$ cat config.mk
export PLATFORM = asap7
export DESIGN_NAME = muldiv_unit
export DESIGN_NICKNAME = d
export VERILOG_FILES = /design/src/rtl/muldiv_unit.sv
export SDC_FILE = /design/constraint.sdc
export NUM_CORES = 1
export LEC_CHECK = 0
export CAP_MARGIN = 20
export CORE_MARGIN = 2
export CORE_UTILIZATION = 40
export CORNER = BC
export DETAILED_ROUTE_END_ITERATION = 8
export DONT_BUFFER_PORTS = 1
export PLACE_DENSITY = 0.67
export SETUP_SLACK_MARGIN = 50.0
export SLEW_MARGIN = 5
export SYNTH_ARGS = -nofsm -noshare
export SYNTH_HDL_FRONTEND = slang
export SYNTH_SLANG_ARGS = --single-unit
export TNS_END_PERCENT = 10
$ cat constraint.sdc
# times in ps, capacitances in fF
create_clock -name clk -period 442 [get_ports clk]
set_clock_uncertainty 20 [all_clocks]
set_input_delay 44.2 -clock clk [delete_from_list [all_inputs] [get_ports clk]]
set_output_delay 44.2 -clock clk [all_outputs]
set_load 2 [all_outputs]
$ cat src/rtl/muldiv_unit.sv
// Iterative radix-2 multiply/divide execute unit, one step per clock.
// Ports: clk, rst (sync, active-high); start/op/op_a/op_b/rd_addr request;
//        busy/done handshake; wr_en/wr_addr/wr_data register-file write-back.
module muldiv_unit #(
   parameter int WIDTH  = 16,
   parameter int ADDR_W = 3
) (
   input  logic              clk,
   input  logic              rst,
   input  logic              start,
   input  logic [2:0]        op,
   input  logic [WIDTH-1:0]  op_a,
   input  logic [WIDTH-1:0]  op_b,
   input  logic [ADDR_W-1:0] rd_addr,
   output logic              busy,
   output logic              done,
   output logic              wr_en,
   output logic [ADDR_W-1:0] wr_addr,
   output logic [WIDTH-1:0]  wr_data
);

   localparam int CW = $clog2(WIDTH);
   localparam logic [CW-1:0] LAST = CW'(WIDTH - 1);

   typedef enum logic [1:0] {
      IDLE,
      CALC,
      DONE
   } state_t;

   state_t              state;
   logic [CW-1:0]       cnt;
   logic [2:0]          op_q;
   logic [ADDR_W-1:0]   rd_q;
   logic                neg_q;
   logic                divz_q;
   // hi: partial product high half / partial remainder (one guard bit)
   // lo: multiplier bits / dividend bits shifting into quotient
   logic [WIDTH:0]      hi;
   logic [WIDTH-1:0]    lo;
   logic [WIDTH-1:0]    dvs;

   // request decode
   logic                a_sgn;
   logic                b_sgn;
   logic                sa;
   logic                sb;
   logic [WIDTH-1:0]    mag_a;
   logic [WIDTH-1:0]    mag_b;
   logic                neg_d;

   always_comb begin
      a_sgn = 1'b0;
      b_sgn = 1'b0;
      unique case (op)
         3'b001, 3'b100, 3'b110: begin
            a_sgn = 1'b1;
            b_sgn = 1'b1;
         end
         3'b010:  a_sgn = 1'b1;
         default: ;
      endcase
      sa    = a_sgn & op_a[WIDTH-1];
      sb    = b_sgn & op_b[WIDTH-1];
      mag_a = sa ? (~op_a + 1'b1) : op_a;
      mag_b = sb ? (~op_b + 1'b1) : op_b;
      // remainder follows the dividend; everything else follows a^b
      neg_d = (op[2] & op[1]) ? sa : (sa ^ sb);
   end

   // one iteration step
   logic [WIDTH:0]      mul_sum;
   logic [WIDTH:0]      r_sh;
   logic [WIDTH:0]      trial;
   logic [WIDTH:0]      step_hi;
   logic [WIDTH-1:0]    step_lo;

   always_comb begin
      mul_sum = {1'b0, hi[WIDTH-1:0]}
              + (lo[0] ? {1'b0, dvs} : '0);
      r_sh    = {hi[WIDTH-1:0], lo[WIDTH-1]};
      trial   = r_sh - {1'b0, dvs};
      if (op_q[2]) begin
         // restoring divide: keep the trial only if it stayed non-negative
         if (!trial[WIDTH]) begin
            step_hi = trial;
            step_lo = {lo[WIDTH-2:0], 1'b1};
         end else begin
            step_hi = r_sh;
            step_lo = {lo[WIDTH-2:0], 1'b0};
         end
      end else begin
         step_hi = {1'b0, mul_sum[WIDTH:1]};
         step_lo = {mul_sum[0], lo[WIDTH-1:1]};
      end
   end

   // final sign correction and result selection
   logic [2*WIDTH-1:0]  prod;
   logic [2*WIDTH-1:0]  prod_s;
   logic [WIDTH-1:0]    quot_s;
   logic [WIDTH-1:0]    rem_s;
   logic [WIDTH-1:0]    result;

   always_comb begin
      prod   = {step_hi[WIDTH-1:0], step_lo};
      prod_s = neg_q ? (~prod + 1'b1) : prod;
      quot_s = neg_q ? (~step_lo + 1'b1) : step_lo;
      rem_s  = neg_q ? (~step_hi[WIDTH-1:0] + 1'b1)
                     : step_hi[WIDTH-1:0];
      result = '0;
      unique case (op_q)
         3'b000:                 result = prod_s[WIDTH-1:0];
         3'b001, 3'b010, 3'b011: result = prod_s[2*WIDTH-1:WIDTH];
         // divide by zero: the remainder path already yields op_a,
         // only the quotient needs substituting
         3'b100, 3'b101:         result = divz_q ? '1 : quot_s;
         default:                result = rem_s;
      endcase
   end

   always_ff @(posedge clk) begin
      if (rst) begin
         state   <= IDLE;
         cnt     <= '0;
         op_q    <= '0;
         rd_q    <= '0;
         neg_q   <= 1'b0;
         divz_q  <= 1'b0;
         hi      <= '0;
         lo      <= '0;
         dvs     <= '0;
         busy    <= 1'b0;
         done    <= 1'b0;
         wr_en   <= 1'b0;
         wr_addr <= '0;
         wr_data <= '0;
      end else begin
         unique case (state)
            IDLE: begin
               if (start) begin
                  op_q   <= op;
                  rd_q   <= rd_addr;
                  neg_q  <= neg_d;
                  divz_q <= (op_b == '0);
                  hi     <= '0;
                  lo     <= mag_a;
                  dvs    <= mag_b;
                  cnt    <= '0;
                  busy   <= 1'b1;
                  state  <= CALC;
               end
            end
            CALC: begin
               hi  <= step_hi;
               lo  <= step_lo;
               cnt <= cnt + 1'b1;
               if (cnt == LAST) begin
                  wr_data <= result;
                  wr_addr <= rd_q;
                  wr_en   <= (rd_q != '0);
                  done    <= 1'b1;
                  state   <= DONE;
               end
            end
            DONE: begin
               done    <= 1'b0;
               wr_en   <= 1'b0;
               wr_addr <= '0;
               busy    <= 1'b0;
               state   <= IDLE;
            end
            default: state <= IDLE;
         endcase
      end
   end

endmodule

# After elaboration in Yosys (flattened, before gate mapping)
# Index checks and enable logic that the tools add are counted.
[op_classes] reduce_logical=17 n_eq_ne=14 addsub=8 n_bitwise=9 muxes=32
[ops] operator="two-way mux 16 bit" count=11
[ops] operator="adder 16 x 1 -> 16 bit, second input constant" count=4
[ops] operator="NOT 16 bit" count=4
[ops] operator="case mux 16 bit (2 select lines)" count=2
[ops] operator="case mux 16 bit (3 select lines)" count=1
[ops] operator="adder 32 x 1 -> 32 bit, second input constant" count=1
[ops] operator="two-way mux 32 bit" count=1
[ops] operator="NOT 32 bit" count=1
[ops] operator="adder 16 x 16 -> 17 bit" count=1
[ops] operator="subtractor 17 x 16 -> 17 bit" count=1
[ops] operator="logical NOT 16 bit" count=1
[ops] operator="== test 3 bit, second input constant" count=4
[ops] operator="AND reduction 2 bit" count=6
[ops] operator="== test 3 x 2 -> 1 bit, second input constant" count=3
[ops] operator="case mux 4 bit (2 select lines)" count=1
[ops] operator="two-way mux 1 bit" count=7
[ops] operator="== test 3 x 1 -> 1 bit, second input constant" count=2
[ops] operator="case mux 1 bit (2 select lines)" count=3
[ops] operator="case mux 3 bit (2 select lines)" count=1
[ops] operator="nonzero test 2 bit" count=3
[ops] operator="OR reduction 3 bit" count=2
[ops] operator="adder 4 x 1 -> 4 bit, second input constant" count=1
[ops] operator="== test 4 bit, second input constant" count=1
[ops] operator="two-way mux 2 bit" count=2
[ops] operator="13 further kinds" count=16
[word_totals] output_inout_bits=22 word_cells=94 inputBits=41 reg_bits=84

# Longest topological paths before layout
# Gate-level depths: netlist of the first run.
[depth] word_depth=8 ltp_mapped=19 ltp_nobuf=15

# Worst setup path before layout of the first run
# No wires, ideal clock.
[synth_timing] path_kind="flip-flop to flip-flop" from="register lo[0]" to="register wr_data[14]" period_less_slack_ps=491.0 t_required_ps=411.9 stages_incl_launch_ff=19 t_arrival_ps=461.0 setup_time_ps=10.1 path_slack_ps=-49.0 path_cell_list="DFFHQNx1 -> BUFx2 -> BUFx2 -> BUFx2 -> OR2x2 -> FAx1 -> INVx1 -> AO21x1 -> AOI211x1 -> OA211x2 -> OA211x2 -> OA21x2 -> OA33x2 -> AND4x2 -> AND4x2 -> AND3x1 -> OA21x2 -> XNOR2x2 -> OA211x2"
[synth_via] elab_chain_cells=7
[synth_rtl] item="start: declaration" line_no="40" rtl="logic [WIDTH-1:0] lo;"
[synth_rtl] item="start signal: assignment" line_no="147" rtl="lo <= mag_a;"
[synth_rtl] item="start signal: assignment" line_no="156" rtl="lo <= step_lo;"
[synth_rtl] item="two-way mux 16 bit" line_no="80" rtl="+ (lo[0] ? {1'b0, dvs} : '0);"
[synth_rtl] item="adder 16 x 16 -> 17 bit" line_no="80"
[synth_rtl] item="two-way mux 16 bit" line_no="83" rtl="if (op_q[2]) begin"
[synth_rtl] item="NOT 32 bit / NOT 16 bit (equally long branches)" line_no="107, 109"
[synth_rtl] item="adder 32 x 1 -> 32 bit / adder 16 x 1 -> 16 bit (equally long branches)" line_no="107, 109"
[synth_rtl] item="two-way mux 32 bit / two-way mux 16 bit (equally long branches)" line_no="107, 109"
[synth_rtl] item="case mux 16 bit (3 select lines) (*)" line_no="112" rtl="unique case (op_q)"
[synth_rtl] item="end signal: assignment" line_no="159" rtl="wr_data <= result;"
[synth_rtl] item="end: declaration" line_no="19" rtl="output logic [WIDTH-1:0] wr_data"
# Mark *: on every way between the ends. The rest lies on a longest branch, timed or not.
# A chain may end at the register's enable or synchronous reset.

# Final worst setup path of the first run
[layout_timing] from="register hi[14]" to="register wr_data[8]"
[layout_via] elab_chain_cells=8
[layout_rtl] item="start: declaration" line_no="39" rtl="logic [WIDTH:0] hi;"
[layout_rtl] item="start signal: assignment" line_no="155" rtl="hi <= step_hi;"
[layout_rtl] item="subtractor 17 x 16 -> 17 bit (*)" line_no="82" rtl="trial = r_sh - {1'b0, dvs};"
[layout_rtl] item="two-way mux 1 bit" line_no="85" rtl="if (!trial[WIDTH]) begin"
[layout_rtl] item="two-way mux 16 bit" line_no="83"
[layout_rtl] item="NOT 16 bit" line_no="108" rtl="quot_s = neg_q ? (~step_lo + 1'b1) : step_lo;"
[layout_rtl] item="adder 16 x 1 -> 16 bit" line_no="108"
[layout_rtl] item="two-way mux 16 bit" line_no="108"
[layout_rtl] item="two-way mux 16 bit" line_no="117" rtl="3'b100, 3'b101: result = divz_q ? '1 : quot_s;"
[layout_rtl] item="case mux 16 bit (3 select lines) (*)" line_no="112"
# Marked as above.

==> results_dict.tcl, run 1 <==
set metrics [dict create \
    pre_cts_ws_ps 12.3 \
    die_h_um 22.1 \
    startpoint "hi[14]" \
    final_area_sq_um 141 \
    slew_headroom_pct 45.0 \
    syn_nets 1156 \
    synthCells 1113 \
    seqCellArea_sq_um 24.5 \
    vdd_drop_max_uv 2190 \
    drc 0 \
    grt_max_degree 49 \
    timing.final.hold_violations 0 \
    grt_pass1_vias 9279 \
    antenna_cells 0 \
    rsz0062_at_grt "yes" \
    ys_ff_latch 84 \
    ys_top_cells_by_area "DFFHQNx1, XNOR2x2, AO21x1" \
    cts_tree "done" \
    fin_ws_ps 28.5 \
    crit_path_max_incr_delay_ps 53 \
    clockPowerShare_pct 21.4 \
    vias 10600 \
    syn_area_sq_um 131 \
    fmax_mhz 2420 \
    critPathKind "flop to flop" \
    clk_latency_ps 51 \
    worst_pin_slew_ps 176 \
    first_iter_violations 291 \
    synth_largest_area_cell "DFFHQNx1" \
    fin_crit_ps 413 \
    slowest_stage "DFFHQNx1" \
    final_nets 1199 \
    power_w 0.00103 \
    die_area_sq_um 489 \
    placed_area_sq_um 133 \
    grt_overflow 0 \
    cp_max_fo 5 \
    start_kind "flop" \
    worst_ep_required_time_ps 460 \
    avgSynthCellArea_sq_um 0.118 \
    htree_levels 3 \
    path_clk_slew_ps 22 \
    p_int_w 0.000661 \
    rows 66 \
    endpoint_kind "flop" \
    cts_sinks 84 \
    worstHoldStart "op_b[0]" \
    ctsRootBufferMaster "BUFx4" \
    period_share_pct 93.5 \
    io_buffers 0 \
    yosys_warnings 1 \
    fin_setup_tns_ps 0 \
    cts_inserted_buffers 9 \
    multi_input_area_sq_um 96.8 \
    dp_hpwl_um 2550 \
    firstDrtPassIters 4 \
    netlist.area_leader.share_pct 18.7 \
    drv_slew 0 \
    io_pins 63 \
    fill_cells 1580 \
    r2r-start "hi[14]" \
    arrival_ps 432 \
    routed_wl_um 3320 \
    status "completed" \
    leakage_nw 102 \
    vias_per_cell 8.23 \
    combPwrFrac_pct 47.0 \
    p_sw_w 0.000367 \
    core_area_sq_um 321 \
    cp_common_cell "BUFx3" \
    start_util_pct 40.8 \
    ys_types 48 \
    holdWs_ps 4.33 \
    hold_class "primary input to flop" \
    setup_viol 0 \
    finalWeightedCongestion 0.614 \
    power.density_nw_per_um2 7290 \
    cts_buffer_depth 2 \
    die_w_um 22.1 \
    crit_chain "XNOR2x2, AND4x1, AND3x1, OA21x2, OR3x2, BUFx3, AO21x1, AND4x1, AND3x2, BUFx3, OR3x1, BUFx3, AOI21x1, OR3x1, AOI221x1" \
    p_sw_share_pct 35.7 \
    cap_viol_max_count 0 \
    seqPwrFrac_pct 31.6 \
    grt_util_all_layers_pct 8.06 \
    yosysSeqAreaShare_pct 18.7 \
    grt_pass1_wl_um 5030 \
    syn2layout_area_growth_pct 7.58 \
    ant_nets 0 \
    drive_gt1_share_pct 44.9 \
    avgRoutedWirePerCell_um 2.57 \
]
==> power by group through the flow <==
stage               logic, W  clock network [W]  registers (W)
finish              0.000483           0.000220       0.000325
global route        0.000500           0.000232       0.000326
CTS                 0.000473           0.000222       0.000324
detailed placement  0.000452                  0       0.000335
global placement    0.000451                  0       0.000335
floorplan           0.000418                  0       0.000327
==> layout by cell type, fill, tap and decap left out, drive strengths merged, types with 4 or more instances in the layout <==
cell / n
BUF: 131
AO21: 90
AND2: 85
DFFHQN: 84
INV: 80
XNOR2: 77
OA21: 69
OR3: 57
NAND2: 55
NOR2: 53
OA211: 50
AND3: 47
OR2: 40
OAI21: 33
AO221: 28
AND4: 19
OR4: 17
AOI21: 16
XOR2: 16
MAJ: 15
AO32: 14
OAI22: 13
AOI211: 10
AO22: 9
AOI22: 8
NOR3: 8
OA22: 6
AOI221: 5
AND5: 5
OA31: 4
AO31: 4
==> cell type report <==
| cell class | count | area share, % |
|---|---|---|
| Sequential cell | 84 | 17.4 |
| Inverter | 78 | 2.45 |
| Tap cell | 132 | 2.73 |
| Clock inverter | 3 | 0.351 |
| Multi-Input combinational cell | 865 | 68.6 |
| Clock buffer | 13 | 1.23 |
| Timing Repair Buffer | 118 | 7.24 |
==> logic make-up after synthesis <==
group	after synthesis	synth area share [%]
fa+ha+maj	17	1.81
flops	84	18.7
compound gates	362	32.5
buf+inv	165	8.03
xor+xnor	93	11.4
simple gates	392	27.6
==> critical path: cells and delay by family, from the launching register on <==
family | cells | cell delay, ps
AND/OR/NAND/NOR | 7 | 182
AO/OA/AOI/OAI | 4 | 57
buffers and inverters | 3 | 56
flip-flops | 1 | 53
XOR/XNOR | 1 | 28
==> metrics by stage <==
stage,std cells,utilization [%]
final,1293,43.9
after global routing,1293,43.9
after CTS,1284,43.5
after detailed placement,1220,41.5
after global placement,1220,41.5
after floorplan,1113,-
==> flip-flops by register name (all words and copies together), names as in the netlist <==
name	count
busy	1
cnt	4
divz_q	1
done	1
dvs	16
hi	16
lo	16
neg_q	1
op_q	3
rd_q	3
state	2
wr_addr	3
wr_data	16
wr_en	1
==> cells in the mapped netlist, drive strengths merged <==
cell and count:
AO222 1, AO22 9, AOI22 8, INV 78
OR5 3, AO211 2, NAND3 3, AO31 4
XNOR2 77, AND5 5, AOI211 10, OAI21 33
XOR2 16, AND4 19, NOR3 8, OA31 4
AND2 85, OR4 17, OA211 50, NAND2 55
DFFHQN 84, AO221 28, NOR2 53, FA 2
AO32 14, OAI22 13, MAJ 15, OA21 69
AOI21 16, BUF 87, OA33 1, OR3 57
AOI221 5, AND3 47, AO21 89, OR2 40
OA22 6
==> per-layer routing <==
layer / vias up / part of all wire, % / track usage (%) / routed length, um
M7: - / 0 / 0 / 0
M3: 702 / 47 / 15.5 / 1550
M5: 0 / 2.6 / 1.75 / 85
M6: 0 / 0 / 0 / 0
M1: 4051 / - / - / -
M4: 49 / 12 / 1.98 / 382
M2: 5839 / 39 / 19.8 / 1300
==> final timing paths <==
| path | to | slack [ps] | depth (start not counted) |
|---|---|---|---|
| min reg2reg | wr_data[2] | 21 | 1 |
| max reg2reg | wr_data[8] | 29 | 15 |
| max | wr_data[8] | 29 | 15 |
| min | dvs[1] | 4 | 3 |
==> timing repair <==
action / CTS / global route
setup endpoints to repair: 16 / 16
setup buffers: 16 / 8
pin swaps: 15 / 19
hold buffers: 31 / 1
resized for setup: 12 / 5
endpoints found under the hold margin: 52 / 1
gates cloned: 1 / 0
Note: power is estimated with default switching activity, not from simulation.
==> run 2: changes to the inputs <==
- ABC_AREA: default -> 1
- CORE_MARGIN: 2 -> default
- SKIP_CTS_REPAIR_TIMING: default -> 1
==> run 2 against run 1 <==
  * Non-clock buffer count increased by 3
  * Largest cell class unchanged
  * Critical path depth rose by 3
  * Total power decreased by 6.8%
  * Critical path type unchanged
  * Highest routed layer unchanged
  * Worst hold slack lost 3.9 ps
  * Register-to-register slack better by 7 ps
  * Die area fell by 16%
  * Clock power is 3% higher
  * Maximum frequency is 1.6% higher
==> results_dict.tcl, run 2 <==
set metrics [dict create \
    die_w_um 20.2 \
    drc 0 \
    p_sw_share_pct 36.9 \
    synth.top_cells.by_count "INVx1, NOR2x1, AO21x1" \
    cts_buffer_depth 2 \
    avgRoutedWirePerCell_um 2.13 \
    grt_overflow 0 \
    crit_chain "XNOR2x1, INVx2, NOR2x2, NAND2x1, OAI21x1, AOI21x1, NOR2x2, NOR2x2, BUFx6f, NOR2x2, OAI21x1, NOR2x1, NAND2x1, NAND2x1, AND2x2, XOR2x2, AOI21x1, AOI21x1" \
    cap_viol_max_count 0 \
    cts_inserted_buffers 9 \
    leakage_nw 102 \
    cpLargestDelayFamily "simple AND/OR/NAND/NOR gates" \
    fmax_mhz 2460 \
    start_util_pct 40.4 \
    core_area_sq_um 329 \
    firstDrtPassIters 4 \
    yosys_warnings 1 \
    vias_per_cell 7.11 \
    critPathKind "flop to flop" \
    layout_common_cells "INVx1, NOR2x1, AO21x1, NAND2x1, AOI21x1" \
    io_pins 63 \
    timing.final.hold_violations 0 \
    grtUsagem3_pct 17.9 \
    grt_pass1_wl_um 4610 \
    drv_slew 0 \
    m2_usage_pct 21.2 \
    slowest_stage "DFFHQNx2" \
    syn_area_sq_um 133 \
    yosysSeqAreaShare_pct 18.4 \
    pre_cts_ws_ps -3.85 \
    avgSynthCellArea_sq_um 0.108 \
    p_sw_w 0.000354 \
    clk_latency_ps 51 \
    cp_max_fo 8 \
    rsz0062_at_grt "yes" \
    crit_path_max_incr_delay_ps 58 \
    finalWeightedCongestion 0.603 \
    worst_ep_required_time_ps 463 \
    fin_ws_ps 35.1 \
    synthCells 1229 \
    cts_sinks 84 \
    arrival_ps 428 \
    final_nets 1354 \
    slew_headroom_pct 50.5 \
    drive_gt1_share_pct 29.9 \
    die_area_sq_um 410 \
    critPathBufInv 2 \
    cts_tree "done" \
    netlist.area_leader.share_pct 18.4 \
    routed_wl_um 3090 \
    p_int_w 0.000604 \
    cp_common_cell "NOR2x2" \
    combPwrFrac_pct 42.9 \
    start_kind "flop" \
    htree_levels 3 \
    use_m4_pct 2.37 \
    io_buffers 0 \
    clockPowerShare_pct 23.6 \
    endpoint_kind "flop" \
    first_iter_violations 108 \
    synth_largest_area_cell "DFFHQNx1" \
    period_share_pct 92.1 \
    path_clk_slew_ps 22 \
    ys_top_cells_by_area "DFFHQNx1, AOI21x1, NOR2x1" \
    grt_max_degree 44 \
    top_usage_layer "M2" \
    syn2layout_area_growth_pct 9.47 \
    syn_nets 1272 \
    vdd_drop_max_uv 2320 \
    fin_setup_tns_ps 0 \
    ys_ff_latch 84 \
    layout_commonest_cell "INVx1" \
    vias 10300 \
    setup_viol 0 \
    synthArstFlopShare_pct 0 \
    dp_hpwl_um 2460 \
    synthFlopType "DFFHQNx1" \
    ctsRootBufferMaster "BUFx4" \
    die_h_um 20.2 \
    seqPwrFrac_pct 33.5 \
    synth.most_common_cell "INVx1" \
    status "completed" \
    fin_crit_ps 407 \
    ant_nets 0 \
    antenna_cells 0 \
    ys_types 42 \
    power.density_nw_per_um2 6570 \
    worst_pin_slew_ps 158 \
    hold_class "primary input to flop" \
    grt_util_all_layers_pct 8.82 \
    grt_pass1_vias 8856 \
    rows 67 \
]
run 2: worst min-delay path: cells and delay by family:
kind / cells / cell delay [ps]
AO/OA/AOI/OAI: 1 / 6
XOR/XNOR: 1 / 17
AND/OR/NAND/NOR: 2 / 16
run 2: metrics by stage:
stage / instances / utilization (%) / hold WS (ps) / power [W] / cell area, sq um
2_1_floorplan: 1229 / - / 19.6 / 0.000672 / 133
3_3_place_gp: 1340 / 41.1 / 21.2 / 0.000700 / 135
3_5_place_dp: 1340 / 41.1 / 20.8 / 0.000702 / 135
4_1_cts: 1356 / 41.8 / -33.2 / 0.000918 / 138
5_1_grt: 1450 / 44.3 / -0.191 / 0.000983 / 146
6_report: 1450 / 44.3 / 0.418 / 0.000958 / 146
run 2: final timing paths:
path	from	endpoint	slack, ps	cells past startpoint
worst max-delay path	dvs[13]	wr_data[10]	35	18
worst max register to register	dvs[13]	wr_data[10]	35	18
worst min-delay path	op_b[1]	dvs[2]	0.4	4
worst min register to register	cnt[1]	cnt[1]	22	1
run 2: cell families after synthesis:
kind of cell / synth area share [%]
AO/OA/AOI/OAI: 31.8
XOR/XNOR: 11.5
adder cells (fa/ha/maj): 0.405
buffers and inverters: 9.45
flip-flops: 18.4
AND/OR/NAND/NOR: 28.4
run 2: layer usage:
| metal | up-vias | wire length (um) |
|---|---|---|
| M1 | 4124 | - |
| M3 | 565 | 1520 |
| M4 | 36 | 319 |
| M2 | 5590 | 1210 |
| M7 | - | 0 |
| M5 | 0 | 41 |
| M6 | 0 | 0 |
run 2: power groups by stage:
stage | Sequential [W] | Combinational, W | Clock, W
final | 0.000321 | 0.000411 | 0.000226
after global routing | 0.000322 | 0.000427 | 0.000234
after CTS | 0.000321 | 0.000370 | 0.000227
after detailed placement | 0.000332 | 0.000370 | 0
after global placement | 0.000332 | 0.000367 | 0
after floorplan | 0.000327 | 0.000344 | 0
run 2: final cells by class:
class                   instances  area [sq um]
fillers                      1697           183
multi-input cells             907          96.2
flip-flops and latches         84          24.6
repair buffers                121          10.2
inverters                     188          8.54
well taps                     134          3.91
clock buffers                  12          1.71
clock inverters                 4         0.627
==> run 3: changes to the inputs <==
- PLACE_DENSITY: 0.67 -> 0.65
- clock period: 442 -> 490 ps (I/O delays scaled with it)
==> run 3 against run 2 <==
  * Sequential share of layout area grew 0.38 points
  * Critical path type unchanged
  * Utilization shrank 1.1 points
  * Combinational power shrank 14%
  * Sequential power shrank 9.0%
  * Clock power shrank 19%
  * Register-to-register slack gained 26 ps
  * Worst setup slack gained 26 ps
  * Cell area shrank 2.4%
==> results_dict.tcl, run 3 (same netlist as run 2, synthesis figures left out) <==
set metrics [dict create \
    status "completed" \
    ctsRootBufferMaster "BUFx4" \
    final_area_sq_um 142 \
    routed_wl_um 3070 \
    rsz0062_at_grt "yes" \
    timing.final.hold_violations 0 \
    rows 67 \
    first_iter_violations 186 \
    grtUsagem3_pct 18.0 \
    p_int_w 0.000496 \
    seqPwrFrac_pct 35.4 \
    endpoint_kind "flop" \
    cts_tree "done" \
    holdWs_ps 2.56 \
    slew_headroom_pct 52.2 \
    cts_buffer_depth 2 \
    leakage_nw 96.5 \
    worst_pin_slew_ps 153 \
    r2r_slack_ps 61 \
    die_w_um 20.2 \
    dp_hpwl_um 2430 \
    top_usage_layer "M2" \
    clockPowerShare_pct 22.0 \
    worst_ep_required_time_ps 509 \
    start_kind "flop" \
    placed_area_sq_um 134 \
    p_sw_w 0.000330 \
    vias_per_cell 7.19 \
    fmax_mhz 2330 \
    vias 10200 \
    period_share_pct 87.5 \
    io_pins 63 \
    cts_inserted_buffers 9 \
    drive_gt1_share_pct 27.3 \
    layout_commonest_cell "INVx1" \
    arrival_ps 448 \
    cap_viol_max_count 0 \
    final_cells 1414 \
    cts_sinks 84 \
    cp_max_fo 6 \
    io_buffers 0 \
    die_area_sq_um 410 \
    die_h_um 20.2 \
    fill_cells 1714 \
    vdd_drop_max_uv 1920 \
    grt_overflow 0 \
    fin_crit_ps 429 \
    seqCellArea_sq_um 24.5 \
    grt_pass1_vias 8790 \
    use_m4_pct 2.40 \
    critPathKind "flop to flop" \
    combPwrFrac_pct 42.6 \
    drv_slew 0 \
    ant_nets 0 \
    grt_pass1_wl_um 4600 \
    grt_max_degree 44 \
    final_util_pct 43.2 \
    setup_viol 0 \
    fin_setup_tns_ps 0 \
    p_sw_share_pct 40.0 \
    power.density_nw_per_um2 5810 \
    antenna_cells 0 \
    clk_latency_ps 52 \
    post-place-cells 1323 \
    finalWeightedCongestion 0.605 \
    final_nets 1318 \
    grt_util_all_layers_pct 8.82 \
    multi_input_area_sq_um 96.0 \
    start_util_pct 40.4 \
    htree_levels 3 \
    drc 0 \
    core_area_sq_um 329 \
    syn2layout_area_growth_pct 6.82 \
    m2_usage_pct 20.9 \
    hold_class "primary input to flop" \
    path_clk_slew_ps 24 \
    layout_common_cells "INVx1, NOR2x1, AO21x1, NAND2x1, AOI21x1" \
    avgRoutedWirePerCell_um 2.17 \
    firstDrtPassIters 4 \
]
## run 3: changes by cell type in the layout (fill, tap and decap cells not counted), sizes merged
| cell | change |
|---|---|
| BUF | -39 |
| CKINVDC | +3 |
## run 3: path summary, 6_finish.rpt
kind	from	end	depth (start not counted)
hold reg to reg	cnt[0]	cnt[1]	1
setup / recovery	lo[15]	wr_data[14]	21
setup reg to reg	lo[15]	wr_data[14]	21
hold / removal	op_a[1]	lo[1]	3
## run 3: area by class of cell
class                           instances  share of cell area (%)
Sequential cell                        84                    17.2
Clock inverter                          7                    1.15
Multi-Input combinational cell        907                    67.5
Tap cell                              134                    2.75
Timing Repair Buffer                   85                    4.69
Clock buffer                            9                   0.646
Inverter                              188                    6.00
## run 3: per-layer routing
layer	wire (um)	vias up
M7	0	-
M6	0	0
M5	43	0
M4	274	38
M3	1510	521
M2	1240	5556
M1	-	4049
## run 3: power groups by stage
stage / registers [W] / logic (W) / clock network [W]
final: 0.000292 / 0.000352 / 0.000182
after floorplan: 0.000295 / 0.000311 / 0
after global routing: 0.000293 / 0.000365 / 0.000191
after CTS: 0.000292 / 0.000325 / 0.000184
after global placement: 0.000302 / 0.000323 / 0
after detailed placement: 0.000302 / 0.000325 / 0
## run 3: metrics by stage
| step | total power [W] | setup WS, ps |
|---|---|---|
| 2_1_floorplan | 0.000606 | 77.8 |
| 3_3_place_gp | 0.000625 | 45.3 |
| 3_5_place_dp | 0.000627 | 37.3 |
| 4_1_cts | 0.000801 | 34.6 |
| 5_1_grt | 0.000849 | 46.7 |
| 6_report | 0.000826 | 61.1 |
## run 3: worst max-delay path, stage by stage (launching register included)
cell	delay (ps)
DFFHQNx2	55
NAND2x1	19
INVx2	11
FAx1	22
INVx1	11
NOR2x1	10
OAI21x1	14
OAI21x1	25
AOI21x1	20
NOR2x2	15
OAI21x1	18
BUFx3	21
OAI21x1	12
NOR2x2	19
NAND2x1	17
NOR2x1	17
AOI21x1	16
NOR2x1	19
AO21x1	22
NAND2x1	10
NAND2x1	8
AOI21x1	9
